## src/rtl/cpu_defs_pkg.sv

```systemverilog
// Shared definitions for the multicycle CPU control path.
// Holds the opcode constants, the datapath select encodings, the control
// state enumeration, the bundle of control outputs, and the function that
// decodes a state into its control bundle. The FSM in multicycle_control
// imports everything from here.
package cpu_defs_pkg;

    // Opcode field IR[31:26]
    localparam logic [5:0] OP_RTYPE = 6'b000000;
    localparam logic [5:0] OP_LW    = 6'b100011;
    localparam logic [5:0] OP_SW    = 6'b101011;
    localparam logic [5:0] OP_BEQ   = 6'b000100;
    localparam logic [5:0] OP_J     = 6'b000010;
    localparam logic [5:0] OP_ADDI  = 6'b001000;
    localparam logic [5:0] OP_ORI   = 6'b001101;

    // ALU B-operand mux select
    localparam logic [1:0] SRCB_REG  = 2'd0;
    localparam logic [1:0] SRCB_ONE  = 2'd1;
    localparam logic [1:0] SRCB_SEXT = 2'd2;
    localparam logic [1:0] SRCB_ZEXT = 2'd3;

    // ALU operation select
    localparam logic [1:0] ALUOP_ADD   = 2'd0;
    localparam logic [1:0] ALUOP_SUB   = 2'd1;
    localparam logic [1:0] ALUOP_FUNCT = 2'd2;
    localparam logic [1:0] ALUOP_OR    = 2'd3;

    // PC source mux select
    localparam logic [1:0] PCSRC_ALU    = 2'd0;
    localparam logic [1:0] PCSRC_ALUOUT = 2'd1;
    localparam logic [1:0] PCSRC_JUMP   = 2'd2;

    typedef enum logic [3:0] {
        S_FETCH  = 4'd0,
        S_DECODE = 4'd1,
        S_MEMADR = 4'd2,
        S_MEMRD  = 4'd3,
        S_MEMWB  = 4'd4,
        S_MEMWR  = 4'd5,
        S_RTEXEC = 4'd6,
        S_RTWB   = 4'd7,
        S_BRANCH = 4'd8,
        S_JUMP   = 4'd9,
        S_IEXEC  = 4'd10,
        S_IWB    = 4'd11,
        S_OREXEC = 4'd12,
        S_HALT   = 4'd15
    } state_t;

    typedef struct packed {
        logic       pcWrite;
        logic       pcWriteCond;
        logic       iorD;
        logic       memRead;
        logic       memWrite;
        logic       irWrite;
        logic       memtoReg;
        logic       regDst;
        logic       regWrite;
        logic       aluSrcA;
        logic [1:0] aluSrcB;
        logic [1:0] aluOp;
        logic [1:0] pcSource;
    } ctrl_t;

    // Moore output decode: every field not named for a state stays 0.
    function automatic ctrl_t ctrlFor(input state_t s);
        ctrl_t c;
        c = '0;
        case (s)
            S_FETCH: begin
                c.memRead  = 1'b1;
                c.irWrite  = 1'b1;
                c.aluSrcB  = SRCB_ONE;
                c.aluOp    = ALUOP_ADD;
                c.pcSource = PCSRC_ALU;
                c.pcWrite  = 1'b1;
            end
            S_DECODE: begin
                c.aluSrcB = SRCB_SEXT;   // branch target into ALUOut
                c.aluOp   = ALUOP_ADD;
            end
            S_MEMADR: begin
                c.aluSrcA = 1'b1;
                c.aluSrcB = SRCB_SEXT;
                c.aluOp   = ALUOP_ADD;
            end
            S_MEMRD: begin
                c.memRead = 1'b1;
                c.iorD    = 1'b1;
            end
            S_MEMWB: begin
                c.regWrite = 1'b1;
                c.memtoReg = 1'b1;
            end
            S_MEMWR: begin
                c.memWrite = 1'b1;
                c.iorD     = 1'b1;
            end
            S_RTEXEC: begin
                c.aluSrcA = 1'b1;
                c.aluSrcB = SRCB_REG;
                c.aluOp   = ALUOP_FUNCT;
            end
            S_RTWB: begin
                c.regWrite = 1'b1;
                c.regDst   = 1'b1;
            end
            S_BRANCH: begin
                c.aluSrcA     = 1'b1;
                c.aluSrcB     = SRCB_REG;
                c.aluOp       = ALUOP_SUB;
                c.pcWriteCond = 1'b1;
                c.pcSource    = PCSRC_ALUOUT;
            end
            S_JUMP: begin
                c.pcWrite  = 1'b1;
                c.pcSource = PCSRC_JUMP;
            end
            S_IEXEC: begin
                c.aluSrcA = 1'b1;
                c.aluSrcB = SRCB_SEXT;
                c.aluOp   = ALUOP_ADD;
            end
            S_OREXEC: begin
                c.aluSrcA = 1'b1;
                c.aluSrcB = SRCB_ZEXT;
                c.aluOp   = ALUOP_OR;
            end
            S_IWB: begin
                c.regWrite = 1'b1;
            end
            default: c = '0;   // HALT and unreachable codes drive nothing
        endcase
        return c;
    endfunction

endpackage

```

## src/rtl/multicycle_control.sv

```systemverilog
// Main control FSM for the multicycle CPU datapath.
// Decodes the opcode held in the instruction register and sequences
// FETCH/DECODE/EXECUTE/MEMORY/WRITEBACK, driving every datapath select
// and enable as a Moore function of the current state.
// Ports:
//   clk, reset      clock and synchronous active-high reset
//   Op[5:0]         opcode IR[31:26], looked at in DECODE and MEMADR only
//   PCWrite, PCWriteCond, IorD, MemRead, MemWrite, IRWrite,
//   MemtoReg, RegDst, RegWrite, ALUSrcA      single-bit controls
//   ALUSrcB[1:0], ALUOp[1:0], PCSource[1:0]  mux/operation selects
//   State[3:0]      current state, for debug and verification
// ILLEGAL_TRAP: 1 = unknown opcode halts until reset, 0 = treated as NOP.
module multicycle_control
    import cpu_defs_pkg::*;
#(
    parameter int ILLEGAL_TRAP = 0
) (
    input  logic       clk,
    input  logic       reset,
    input  logic [5:0] Op,
    output logic       PCWrite,
    output logic       PCWriteCond,
    output logic       IorD,
    output logic       MemRead,
    output logic       MemWrite,
    output logic       IRWrite,
    output logic       MemtoReg,
    output logic       RegDst,
    output logic       RegWrite,
    output logic       ALUSrcA,
    output logic [1:0] ALUSrcB,
    output logic [1:0] ALUOp,
    output logic [1:0] PCSource,
    output logic [3:0] State
);

    state_t state;
    state_t nextState;
    ctrl_t  ctrlReg;
    ctrl_t  ctrlOut;

    always_comb begin
        nextState = S_FETCH;
        case (state)
            S_FETCH:  nextState = S_DECODE;
            S_DECODE: begin
                case (Op)
                    OP_LW, OP_SW: nextState = S_MEMADR;
                    OP_RTYPE:     nextState = S_RTEXEC;
                    OP_BEQ:       nextState = S_BRANCH;
                    OP_J:         nextState = S_JUMP;
                    OP_ADDI:      nextState = S_IEXEC;
                    OP_ORI:       nextState = S_OREXEC;
                    default:      nextState = (ILLEGAL_TRAP != 0) ? S_HALT : S_FETCH;
                endcase
            end
            S_MEMADR: nextState = (Op == OP_LW) ? S_MEMRD : S_MEMWR;
            S_MEMRD:  nextState = S_MEMWB;
            S_MEMWB:  nextState = S_FETCH;
            S_MEMWR:  nextState = S_FETCH;
            S_RTEXEC: nextState = S_RTWB;
            S_RTWB:   nextState = S_FETCH;
            S_BRANCH: nextState = S_FETCH;
            S_JUMP:   nextState = S_FETCH;
            S_IEXEC:  nextState = S_IWB;
            S_OREXEC: nextState = S_IWB;
            S_IWB:    nextState = S_FETCH;
            S_HALT:   nextState = S_HALT;
            default:  nextState = S_FETCH;   // 13/14 recover to FETCH
        endcase
    end

    // Outputs are registered together with the state: the register holds
    // the decode of the state being entered, so it is a clean Moore output.
    always_ff @(posedge clk) begin
        if (reset) begin
            state   <= S_FETCH;
            ctrlReg <= ctrlFor(S_FETCH);
        end else begin
            state   <= nextState;
            ctrlReg <= ctrlFor(nextState);
        end
    end

    // While reset is held the datapath must not be disturbed even before
    // the reset edge lands, so the override is combinational: FETCH selects
    // with every write/strobe suppressed.
    always_comb begin
        ctrlOut = ctrlReg;
        if (reset) begin
            ctrlOut             = ctrlFor(S_FETCH);
            ctrlOut.pcWrite     = 1'b0;
            ctrlOut.pcWriteCond = 1'b0;
            ctrlOut.memRead     = 1'b0;
            ctrlOut.memWrite    = 1'b0;
            ctrlOut.irWrite     = 1'b0;
            ctrlOut.regWrite    = 1'b0;
        end
    end

    assign PCWrite     = ctrlOut.pcWrite;
    assign PCWriteCond = ctrlOut.pcWriteCond;
    assign IorD        = ctrlOut.iorD;
    assign MemRead     = ctrlOut.memRead;
    assign MemWrite    = ctrlOut.memWrite;
    assign IRWrite     = ctrlOut.irWrite;
    assign MemtoReg    = ctrlOut.memtoReg;
    assign RegDst      = ctrlOut.regDst;
    assign RegWrite    = ctrlOut.regWrite;
    assign ALUSrcA     = ctrlOut.aluSrcA;
    assign ALUSrcB     = ctrlOut.aluSrcB;
    assign ALUOp       = ctrlOut.aluOp;
    assign PCSource    = ctrlOut.pcSource;
    assign State       = state;

endmodule
```

## config.mk

```make
export PLATFORM = ihp-sg13g2
export DESIGN_NAME = multicycle_control
export DESIGN_NICKNAME = d
export VERILOG_FILES = /design/src/rtl/cpu_defs_pkg.sv /design/src/rtl/multicycle_control.sv
export SDC_FILE = /design/constraint.sdc
export NUM_CORES = 1
export LEC_CHECK = 0
export BUFFER_PORTS_ARGS = -buffer_cell sg13g2_buf_2
export CORE_AREA = 24 24 108 111
export DETAILED_ROUTE_END_ITERATION = 7
export DIE_AREA = 0 0 132 135
export SYNTH_ARGS = -nofsm -noshare
export SYNTH_HDL_FRONTEND = slang
export SYNTH_SLANG_ARGS = --single-unit
export TNS_END_PERCENT = 100
```

## constraint.sdc

```tcl
create_clock -name clk -period 1.65 [get_ports clk]
set_input_delay 0.4125 -clock clk [delete_from_list [all_inputs] [get_ports clk]]
set_output_delay 0.4125 -clock clk [all_outputs]
set_load 0.1 [all_outputs]
```

==> impl_metrics.py, run 1 <==
metrics = {
    "floorplanning": {
        "dieArea_um2": 17820,
        "n_tap_cell": 0,
        "initial_core_util_pct": 29.01,
        "core_um2": 6985,
        "fp.dieW_um": 132,
        "die_h_um": 135,
        "rows": 22,
        "ios": 28,
    },
    "synthesis": {
        "ys_types": 26,
        "synth-seq-cells": 20,
        "syn_area_um2": 2027,
        "ys.warnings.count": 1,
        "synth_area_leaders": "dfrbpq_1, nor2b_1, nor2_1",
        "synth_flop_cell": "dfrbpq_1",
        "yosys.area.top_type": "dfrbpq_1",
        "synth.most_common_cell": "dfrbpq_1",
        "syn_inst": 131,
        "synthTopCellsByCount": "dfrbpq_1, nor2b_1, nor2_1",
        "synth-seq-area-share_pct": 48.35,
        "synth_top_cell_area_share_pct": 48.35,
        "syn-mean-instance-area_um2": 15.47,
    },
    "setup_path": {
        "timing.rr.end": "ctrlReg[4]",
        "cp_max_fo": 8,
        "r2r_slack_ns": 0.33,
        "cp_common_cell": "buf_2",
        "cp.required_ns": 1.24,
        "r2r_cells": 7,
        "critPathSlowestCell": "buf_2",
        "end_kind": "output port",
        "cp_top_family": "buffers and inverters",
        "cpPeakStageDelay_ns": 0.23,
        "timing.rr.start": "State[2]",
        "start_kind": "primary input",
        "cp.arrival_ns": 0.93,
        "path_buf_inv": 3,
        "path_class": "primary input to output port",
        "cp_cell_sequence": "buf_2, buf_1, nor2b_1, buf_2",
    },
    "detailed_routing": {
        "ant_nets": 0,
        "wl_metal3_mm": 1.674,
        "vias": 951,
        "drtIter0Drc": 17,
        "routed_wirelength_mm": 3.566,
        "wl_per_cell_um": 19.38,
        "wl_metal2_mm": 1.885,
        "vias_per_cell": 5.168,
        "drc_errors": 0,
        "dr.pass1.iters": 2,
        "dr_wl_metal4_um": 6,
    },
    "sta": {
        "finalHoldViolations": 0,
        "tightest_slew_ns": 0.2240,
        "setup_violations": 0,
        "finalCritPeriodShare_pct": 81.42,
        "relSlewSlack_pct": 91.07,
        "rsz0062_at_grt": "no",
        "period_minus_slack_ns": 1.343,
        "finalClockSkew_ns": 0.003223,
        "drv_fanout": 0,
        "holdWs_ns": 0.3412,
        "max_freq_ghz": 0.7444,
        "slew_viol_final": 0,
    },
    "cts": {
        "cts_resized": 0,
        "clockBufferDepth": 2,
        "insertion_delay_ns": 0.18,
        "htreeDepth": 2,
        "numCtsBuffers": 5,
        "clk_transition_reported_paths_ns": 0.04,
        "tritoncts": "done",
        "ctsHoldBuffers": 0,
        "cts_sinks": 20,
        "post-cts-setup-buffer-count": 0,
        "ctsRootBufferMaster": "buf_4",
    },
    "global_route": {
        "grt_pass1_vias": 956,
        "track_usage_pct": 2.765,
        "busiest_layer": "Metal2",
        "use_metal4_pct": 0,
        "grt_use_metal3_pct": 4.699,
        "grt_pass1_wl_mm": 5.464,
        "grt_use_metal2_pct": 6.593,
        "antenna_found_initial": 0,
        "grt_start_max_net_pins": 9,
        "overflow": 0,
    },
    "pwr": {
        "p_switching_uw": 181.5,
        "cellPowerDensity_nw_per_um2": 395.7,
        "clkPwrFrac_pct": 20.4,
        "power_leakage_nw": 283.5,
        "swShare_pct": 18.16,
        "combPwrFrac_pct": 12.5,
        "power.internal_uw": 817.6,
        "power_frac_seq_pct": 67.1,
        "vdd_ir_drop_max_mv": 2.020,
    },
    "place": {
        "gp_congestion": 0.4888,
        "dpl.hpwl_mm": 3.065,
        "port_buffers": 27,
    },
    "hold_path": {
        "holdPathStages": 1,
        "worstHoldStart": "State[3]",
        "hold_class": "register to register",
        "whs_endpoint": "ctrlReg[8]",
    },
    "finish": {
        "drive_gt1_share_pct": 18.48,
        "diodes": 0,
        "nets": 194,
        "syn2layout_area_growth_pct": 24.62,
        "final_util_pct": 36.16,
    },
    "status": {
        "status": "complete, no violations",
    },
    "run": {
        "cap_viol_max_count": 0,
    },
}
power groups by stage:
| stage | Combinational (mW) | Sequential, mW | Clock, mW |
|---|---|---|---|
| 2_1_floorplan | 0.0828 | 0.685 | 0 |
| 3_3_place_gp | 0.125 | 0.677 | 0 |
| 3_5_place_dp | 0.125 | 0.678 | 0 |
| 4_1_cts | 0.126 | 0.670 | 0.212 |
| 5_1_grt | 0.135 | 0.670 | 0.233 |
| 6_report | 0.125 | 0.670 | 0.204 |
logic make-up (layout without fill, tap and decap cells):
kind of cell / after synthesis / after routing / synth area share, %
other: 1 / 20 / 0.3581
and+or+nand+nor: 71 / 71 / 32.41
DFF: 20 / 20 / 48.35
xor gates and xnor gates: 3 / 3 / 2.149
AOI/OAI and AO/OA: 20 / 20 / 10.11
muxes: 2 / 2 / 1.791
buffers and inverters: 14 / 48 / 4.835
worst max-delay path by stage:
stage	slack, ns	cells after the start	start	endpoint
after floorplan	-0.07	3	reset	ALUSrcA
after global placement	0.18	7	Op[2]	ctrlReg[4]
after detailed placement	0.14	7	Op[2]	ctrlReg[4]
after CTS	0.29	4	reset	ALUSrcA
after global routing	0.18	7	State[2]	ctrlReg[0]
final	0.31	4	reset	ALUSrcA
layout make-up:
type / instances / area, um^2
fill: 481 / 4460
multi-input combinational: 96 / 941.7
clock buffer: 5 / 72.58
inverter: 6 / 32.66
tie: 20 / 145.2
timing repair buffer: 37 / 353.8
sequential: 20 / 979.8
worst reg2reg max path, stage by stage (launching register included):
cell and delay (ns):
dfrbpq_1 0.21, buf_1 0.16, nor3_1 0.22, and2_1 0.15, nand2b_1 0.07, nand3_1 0.10
mux2_1 0.18, a21o_1 0.11
placed cells by master, fill, tap and decap left out, drive strengths merged:
master and count:
nand2b 4, tiehi 20, xnor2 2, nand4 1, nand3 8, a221oi 2
dfrbpq 20, a21o 2, or2 4, nor3 5, and3 5, xor2 1
nor2 12, nor2b 18, a21oi 8, or3 1, mux2 2, a22oi 3
buf 42, o21ai 5, nand2 6, and2 2, nor4 5, inv 6
sequential cells by signal, indices dropped and copies added (netlist names):
signal / cells
ctrlReg: 16
State: 4
routing by layer:
layer   up-vias  part of all wire (%)
Metal1      548                     -
Metal2      399                    53
Metal3        4                    47
Metal4        0                  0.17
Metal5        -                     0
metrics by stage:
stage          total power, mW  worst slack, ns  std cells  cell area (um^2)  TNS, ns
2_1_floorplan           0.7678         -0.06863        150              2165  -0.9979
3_3_place_gp            0.8022           0.1831        179              2453        0
3_5_place_dp            0.8029           0.1414        179              2453        0
4_1_cts                  1.008           0.2853        184              2526        0
5_1_grt                  1.039           0.1816        184              2526        0
6_report                0.9993           0.3066        184              2526        0
Note: power is estimated with default switching activity, not from simulation.
==> run 2, diff against run 1 <==
Clock period 1.65 ns to 1.1 ns, I/O delays scaled along.
==> run 2 against run 1 <==
Effect of this change: the flow now finishes with violations (setup timing); worst hold slack better by 0.0038 ns; setup slack lost 0.34 ns; critical path depth grew 3; die area stayed put; sequential share of layout area decreased by 11 points; clock skew is 0.0011 ns lower; power is 62% higher; combinational power up 110%; flip-flop and latch count stayed put; cell area grew 38%; clock power up 72%; critical path type is now register to register; largest cell class is now buffers.
==> impl_metrics.py, run 2 (synthesis results as in run 1) <==
metrics = {
    "finish": {
        "final_common_cell": "buf_1",
        "multi_input_area_um2": 1032,
        "fill_cells": 428,
        "syn2layout_area_growth_pct": 72.43,
        "diodes": 0,
        "regArea_um2": 987.0,
        "drive_gt1_share_pct": 29.71,
        "regMostFlops": "ctrlReg",
        "nets": 246,
        "final_util_pct": 50.03,
        "final_cell_mix": "buf_1, buf_2, tiehi",
        "largest_register_ff_count": 16,
        "stdcell_count": 239,
    },
    "sta": {
        "setup_violations": 5,
        "tightest_slew_ns": 0.2178,
        "relSlewSlack_pct": 91.32,
        "fin_setup_tns_ns": -0.1296,
        "slew_viol_final": 0,
        "period_minus_slack_ns": 1.138,
        "finalClockSkew_ns": 0.002134,
        "finalHoldViolations": 0,
        "finalCritPeriodShare_pct": 103.5,
        "drv_fanout": 0,
        "rsz0062_at_grt": "yes",
        "layout_setup_ws_ns": -0.03821,
        "max_freq_ghz": 0.8786,
    },
    "place": {
        "dp_slack_ns": -0.1867,
        "dp.cells": 224,
        "port_buffers": 27,
        "dpl.hpwl_mm": 3.572,
        "gp_congestion": 0.5002,
    },
    "cts": {
        "ctsHoldBuffers": 0,
        "ctsRootBufferMaster": "buf_4",
        "clk_transition_reported_paths_ns": 0.04,
        "htreeDepth": 2,
        "insertion_delay_ns": 0.19,
        "cts_sinks": 20,
        "clockBufferDepth": 2,
        "numCtsBuffers": 5,
        "tritoncts": "done",
    },
    "global_route": {
        "overflow": 0,
        "grt_start_max_net_pins": 9,
        "grt_pass1_vias": 1215,
        "track_usage_pct": 3.696,
        "grt_pass1_wl_mm": 7.207,
        "antenna_found_initial": 0,
    },
    "detailed_routing": {
        "dr.pass1.iters": 4,
        "drtIter0Drc": 75,
        "wl_per_cell_um": 18.56,
        "wl_metal2_mm": 2.484,
        "dr_wl_metal4_um": 46,
        "vias_per_cell": 4.724,
        "wl_metal3_mm": 1.906,
        "drc_errors": 0,
        "ant_nets": 0,
        "vias": 1129,
        "routed_wirelength_mm": 4.436,
    },
    "floorplanning": {
        "dieArea_um2": 17820,
        "die_h_um": 135,
        "core_um2": 6985,
        "initial_core_util_pct": 29.01,
        "ios": 28,
        "rows": 22,
        "n_tap_cell": 0,
        "fp.dieW_um": 132,
    },
    "setup_path": {
        "end_kind": "register",
        "cp_max_fo": 6,
        "start_kind": "register",
        "cp.required_ns": 1.17,
        "cp.arrival_ns": 1.21,
        "path_class": "register to register",
    },
    "run": {
        "cap_viol_max_count": 0,
    },
    "status": {
        "violations": "setup timing",
        "status": "complete, but fails checks",
    },
    "pwr": {
        "finalPower_mw": 1.615,
        "cellPowerDensity_nw_per_um2": 462.2,
        "vdd_ir_drop_max_mv": 3.112,
        "power_leakage_nw": 245.1,
    },
    "hold_path": {
        "hold_class": "register to register",
    },
}
==> run 2: cell types whose count changed in the layout (fill, tap and decap cells not counted), moves of 12 or more <==
cell,previous run,this run
buf_1,10,54
nor2b_1,18,3
nor2b_2,0,15
buf_16,1,13
==> run 2: power breakdown <==
part,total (mW),switching (mW),internal [mW]
sequential,1.01,0.00725,1.00
clock,0.350,0.152,0.197
combinational,0.257,0.147,0.110
total,1.62,0.307,1.31
==> run 2: through the flow <==
| stage | instance area (um^2) | hold WS [ns] |
|---|---|---|
| 2_1_floorplan | 2306 | 0.3816 |
| 3_3_place_gp | 3302 | 0.3260 |
| 3_5_place_dp | 3302 | 0.3287 |
| 4_1_cts | 3469 | 0.3461 |
| 5_1_grt | 3495 | 0.3674 |
| 6_report | 3495 | 0.3450 |
==> run 2: final timing paths <==
check,from,to,slack (ns),cells past startpoint
min reg2reg,State[1],ctrlReg[13],0.34,2
max reg2reg,State[2],ctrlReg[10],-0.04,7
max,State[2],ctrlReg[10],-0.04,7
min,State[1],ctrlReg[13],0.34,2
==> run 2: worst max-delay path, cell delays in order, from the launching register on <==
cell and delay, ns:
dfrbpq_2 0.21, buf_1 0.09, xnor2_1 0.10, o21ai_1 0.10, buf_1 0.08, a221oi_1 0.18
and3_1 0.18, or2_1 0.08
==> run 2: timing repair <==
| item | 4_1_cts | 5_1_grt |
|---|---|---|
| setup endpoints to repair | 8 | 13 |
| pin swaps | 6 | 6 |
| cloned | 0 | 0 |
| gates resized for setup | 5 | 6 |
| setup buffers | 6 | 2 |
==> run 2: cell type report <==
type                       instances  share of cell area (%)
clock buffer                       8                   2.700
inverter                           6                  0.9346
multi-input combinational         96                   29.54
sequential                        20                   28.25
tie                               20                   4.154
timing repair buffer              89                   34.42
==> run 2: layer usage <==
metal   share of wire, %  global-route usage, %  vias to the layer above
Metal5                 0                      0                        -
Metal4               1.0                0.05295                        0
Metal3                43                  5.528                       11
Metal2                56                  9.770                      461
Metal1                 -                      -                      657
==> run 3, diff against run 2 <==
Settings changed: ABC_AREA set to 1.
==> run 3 against run 2 <==
Effect of this change: the flow still finishes with violations (setup timing); power increased by 0.78%; wire length shrank 3.4%; sequential share of layout area shrank 0.57 points; register-to-register slack barely moved; cell area rose by 2.1%; flip-flop and latch count unchanged; non-clock buffer count down 16; core utilization increased by 1.0 points; first-iteration DRC count down 33%; largest cell class unchanged.
==> impl_metrics.py, run 3 <==
metrics = {
    "global_route": {
        "overflow": 0,
        "grt_pass1_vias": 1183,
        "grt_start_max_net_pins": 9,
        "grt_pass1_wl_mm": 6.710,
        "track_usage_pct": 3.401,
        "antenna_found_initial": 0,
    },
    "sta": {
        "holdWs_ns": 0.3253,
        "layout_setup_ws_ns": -0.03297,
        "slew_viol_final": 0,
        "period_minus_slack_ns": 1.133,
        "fin_setup_tns_ns": -0.2119,
        "max_freq_ghz": 0.8826,
        "drv_fanout": 0,
        "relSlewSlack_pct": 91.34,
        "tightest_slew_ns": 0.2172,
        "finalClockSkew_ns": 0.001543,
        "setup_violations": 9,
        "finalHoldViolations": 0,
        "rsz0062_at_grt": "yes",
        "finalCritPeriodShare_pct": 103.0,
    },
    "cts": {
        "ctsRootBufferMaster": "buf_4",
        "clk_transition_reported_paths_ns": 0.04,
        "numCtsBuffers": 5,
        "insertion_delay_ns": 0.19,
        "htreeDepth": 2,
        "cts_sinks": 20,
        "clockBufferDepth": 2,
        "tritoncts": "done",
    },
    "status": {
        "status": "complete, but fails checks",
        "violations": "setup timing",
    },
    "detailed_routing": {
        "vias_per_cell": 4.558,
        "wl_metal3_mm": 1.773,
        "drtIter0Drc": 50,
        "vias": 1094,
        "drc_errors": 0,
        "wl_metal2_mm": 2.492,
        "dr_wl_metal4_um": 21,
        "dr.pass1.iters": 4,
        "routed_wirelength_mm": 4.287,
        "wl_per_cell_um": 17.86,
        "ant_nets": 0,
    },
    "synthesis": {
        "syn_inst": 144,
        "ys.warnings.count": 1,
        "synth_top_cell_area_share_pct": 48.39,
        "syn-mean-instance-area_um2": 14.06,
        "syn_area_um2": 2025,
        "synth-seq-cells": 20,
        "synthTopCellsByCount": "nand2_1, dfrbpq_1, nor2b_1",
        "synth-seq-area-share_pct": 48.39,
        "synth_area_leaders": "dfrbpq_1, nor2b_1, nand2_1",
        "ys_types": 21,
        "synth.most_common_cell": "nand2_1",
        "yosys.area.top_type": "dfrbpq_1",
        "synth_flop_cell": "dfrbpq_1",
    },
    "pwr": {
        "cellPowerDensity_nw_per_um2": 456.4,
        "power_leakage_nw": 245.5,
        "vdd_ir_drop_max_mv": 3.242,
        "finalPower_mw": 1.628,
    },
    "place": {
        "port_buffers": 27,
        "gp_congestion": 0.4840,
        "dpl.hpwl_mm": 3.399,
    },
    "setup_path": {
        "cp.arrival_ns": 1.20,
        "cp_max_fo": 5,
        "cp.required_ns": 1.17,
        "end_kind": "register",
        "path_class": "register to register",
        "start_kind": "register",
    },
    "finish": {
        "fill_cells": 407,
        "syn2layout_area_growth_pct": 76.16,
        "largest_register_ff_count": 16,
        "final_cell_mix": "buf_1, tiehi, nor2b_2, nand2_1",
        "regMostFlops": "ctrlReg",
        "drive_gt1_share_pct": 37.50,
        "nets": 247,
        "final_util_pct": 51.06,
        "diodes": 0,
        "final_common_cell": "buf_1",
    },
    "floorplanning": {
        "die_h_um": 135,
        "ios": 28,
        "n_tap_cell": 0,
        "fp.dieW_um": 132,
        "initial_core_util_pct": 28.99,
        "core_um2": 6985,
        "rows": 22,
        "dieArea_um2": 17820,
    },
    "hold_path": {
        "hold_class": "primary input to register",
    },
    "run": {
        "cap_viol_max_count": 0,
    },
}
run 3: cell count changes after synthesis, moves of 6 or more:
cell     previous run  this run
nor2_2              0         7
inv_1               6        12
nor3_1              5        12
nor2_1             12        18
nand2_1             6        22
a21oi_1             8         2
run 3: layer usage:
layer | GRT usage [%] | part of all wire, % | vias up
Metal1 | - | - | 636
Metal2 | 8.499 | 58 | 454
Metal3 | 5.489 | 41 | 4
Metal4 | 0 | 0.49 | 0
Metal5 | 0 | 0 | -
run 3: critical path, stage by stage (launching register included):
cell and delay [ns]:
dfrbpq_2 0.22, nand2_2 0.10, nand3_1 0.07, nand3_1 0.15, nor2_1 0.10, nand3_1 0.09
nor3_1 0.13, buf_1 0.10, nand3b_1 0.06
run 3: power breakdown:
group	total [mW]	internal, mW	switching (mW)
combinational	0.263	0.113	0.150
sequential	1.01	1.00	0.00549
clock	0.359	0.198	0.162
run 3: final timing paths:
check,start,cells after the start,end,slack [ns]
worst min-delay path,reset,3,ctrlReg[10],0.33
worst max-delay path,State[1],8,ctrlReg[4],-0.03
worst min register to register,State[0],3,ctrlReg[9],0.44
worst max register to register,State[1],8,ctrlReg[4],-0.03
run 3: layout make-up:
type	instances	area, um^2	area share (%)
flip-flops and latches	20	987.0	27.67
inverters	13	78.02	2.187
multi-input cells	106	1089	30.52
repair buffers	73	1174	32.91
tie cells	20	145.2	4.069
clock buffers	8	94.35	2.645
run 3: repair_timing:
action	4_1_cts	5_1_grt
endpoints found under the setup margin	9	10
hold endpoints to repair	0	0
hold buffers	0	0
pin swaps	2	9
setup buffers	3	4
gates resized for setup	7	14
run 3: logic make-up (layout without fill, tap and decap cells):
| kind of cell | Yosys count | in the layout | share of synthesized area [%] |
|---|---|---|---|
| AOI/OAI and AO/OA | 3 | 3 | 1.344 |
| xor gates and xnor gates | 1 | 1 | 0.7168 |
| buffers and inverters | 17 | 94 | 5.018 |
| DFF | 20 | 20 | 48.39 |
| other | 1 | 20 | 0.3584 |
| and+or+nand+nor | 102 | 102 | 44.18 |
run 3: stage by stage:
step	worst slack (ns)	cells	area [um^2]
after floorplan	-0.1156	163	2261
after global placement	-0.1834	225	3319
after detailed placement	-0.2027	225	3319
after CTS	-0.007851	236	3469
after global routing	-0.1401	240	3567
final	-0.03297	240	3567
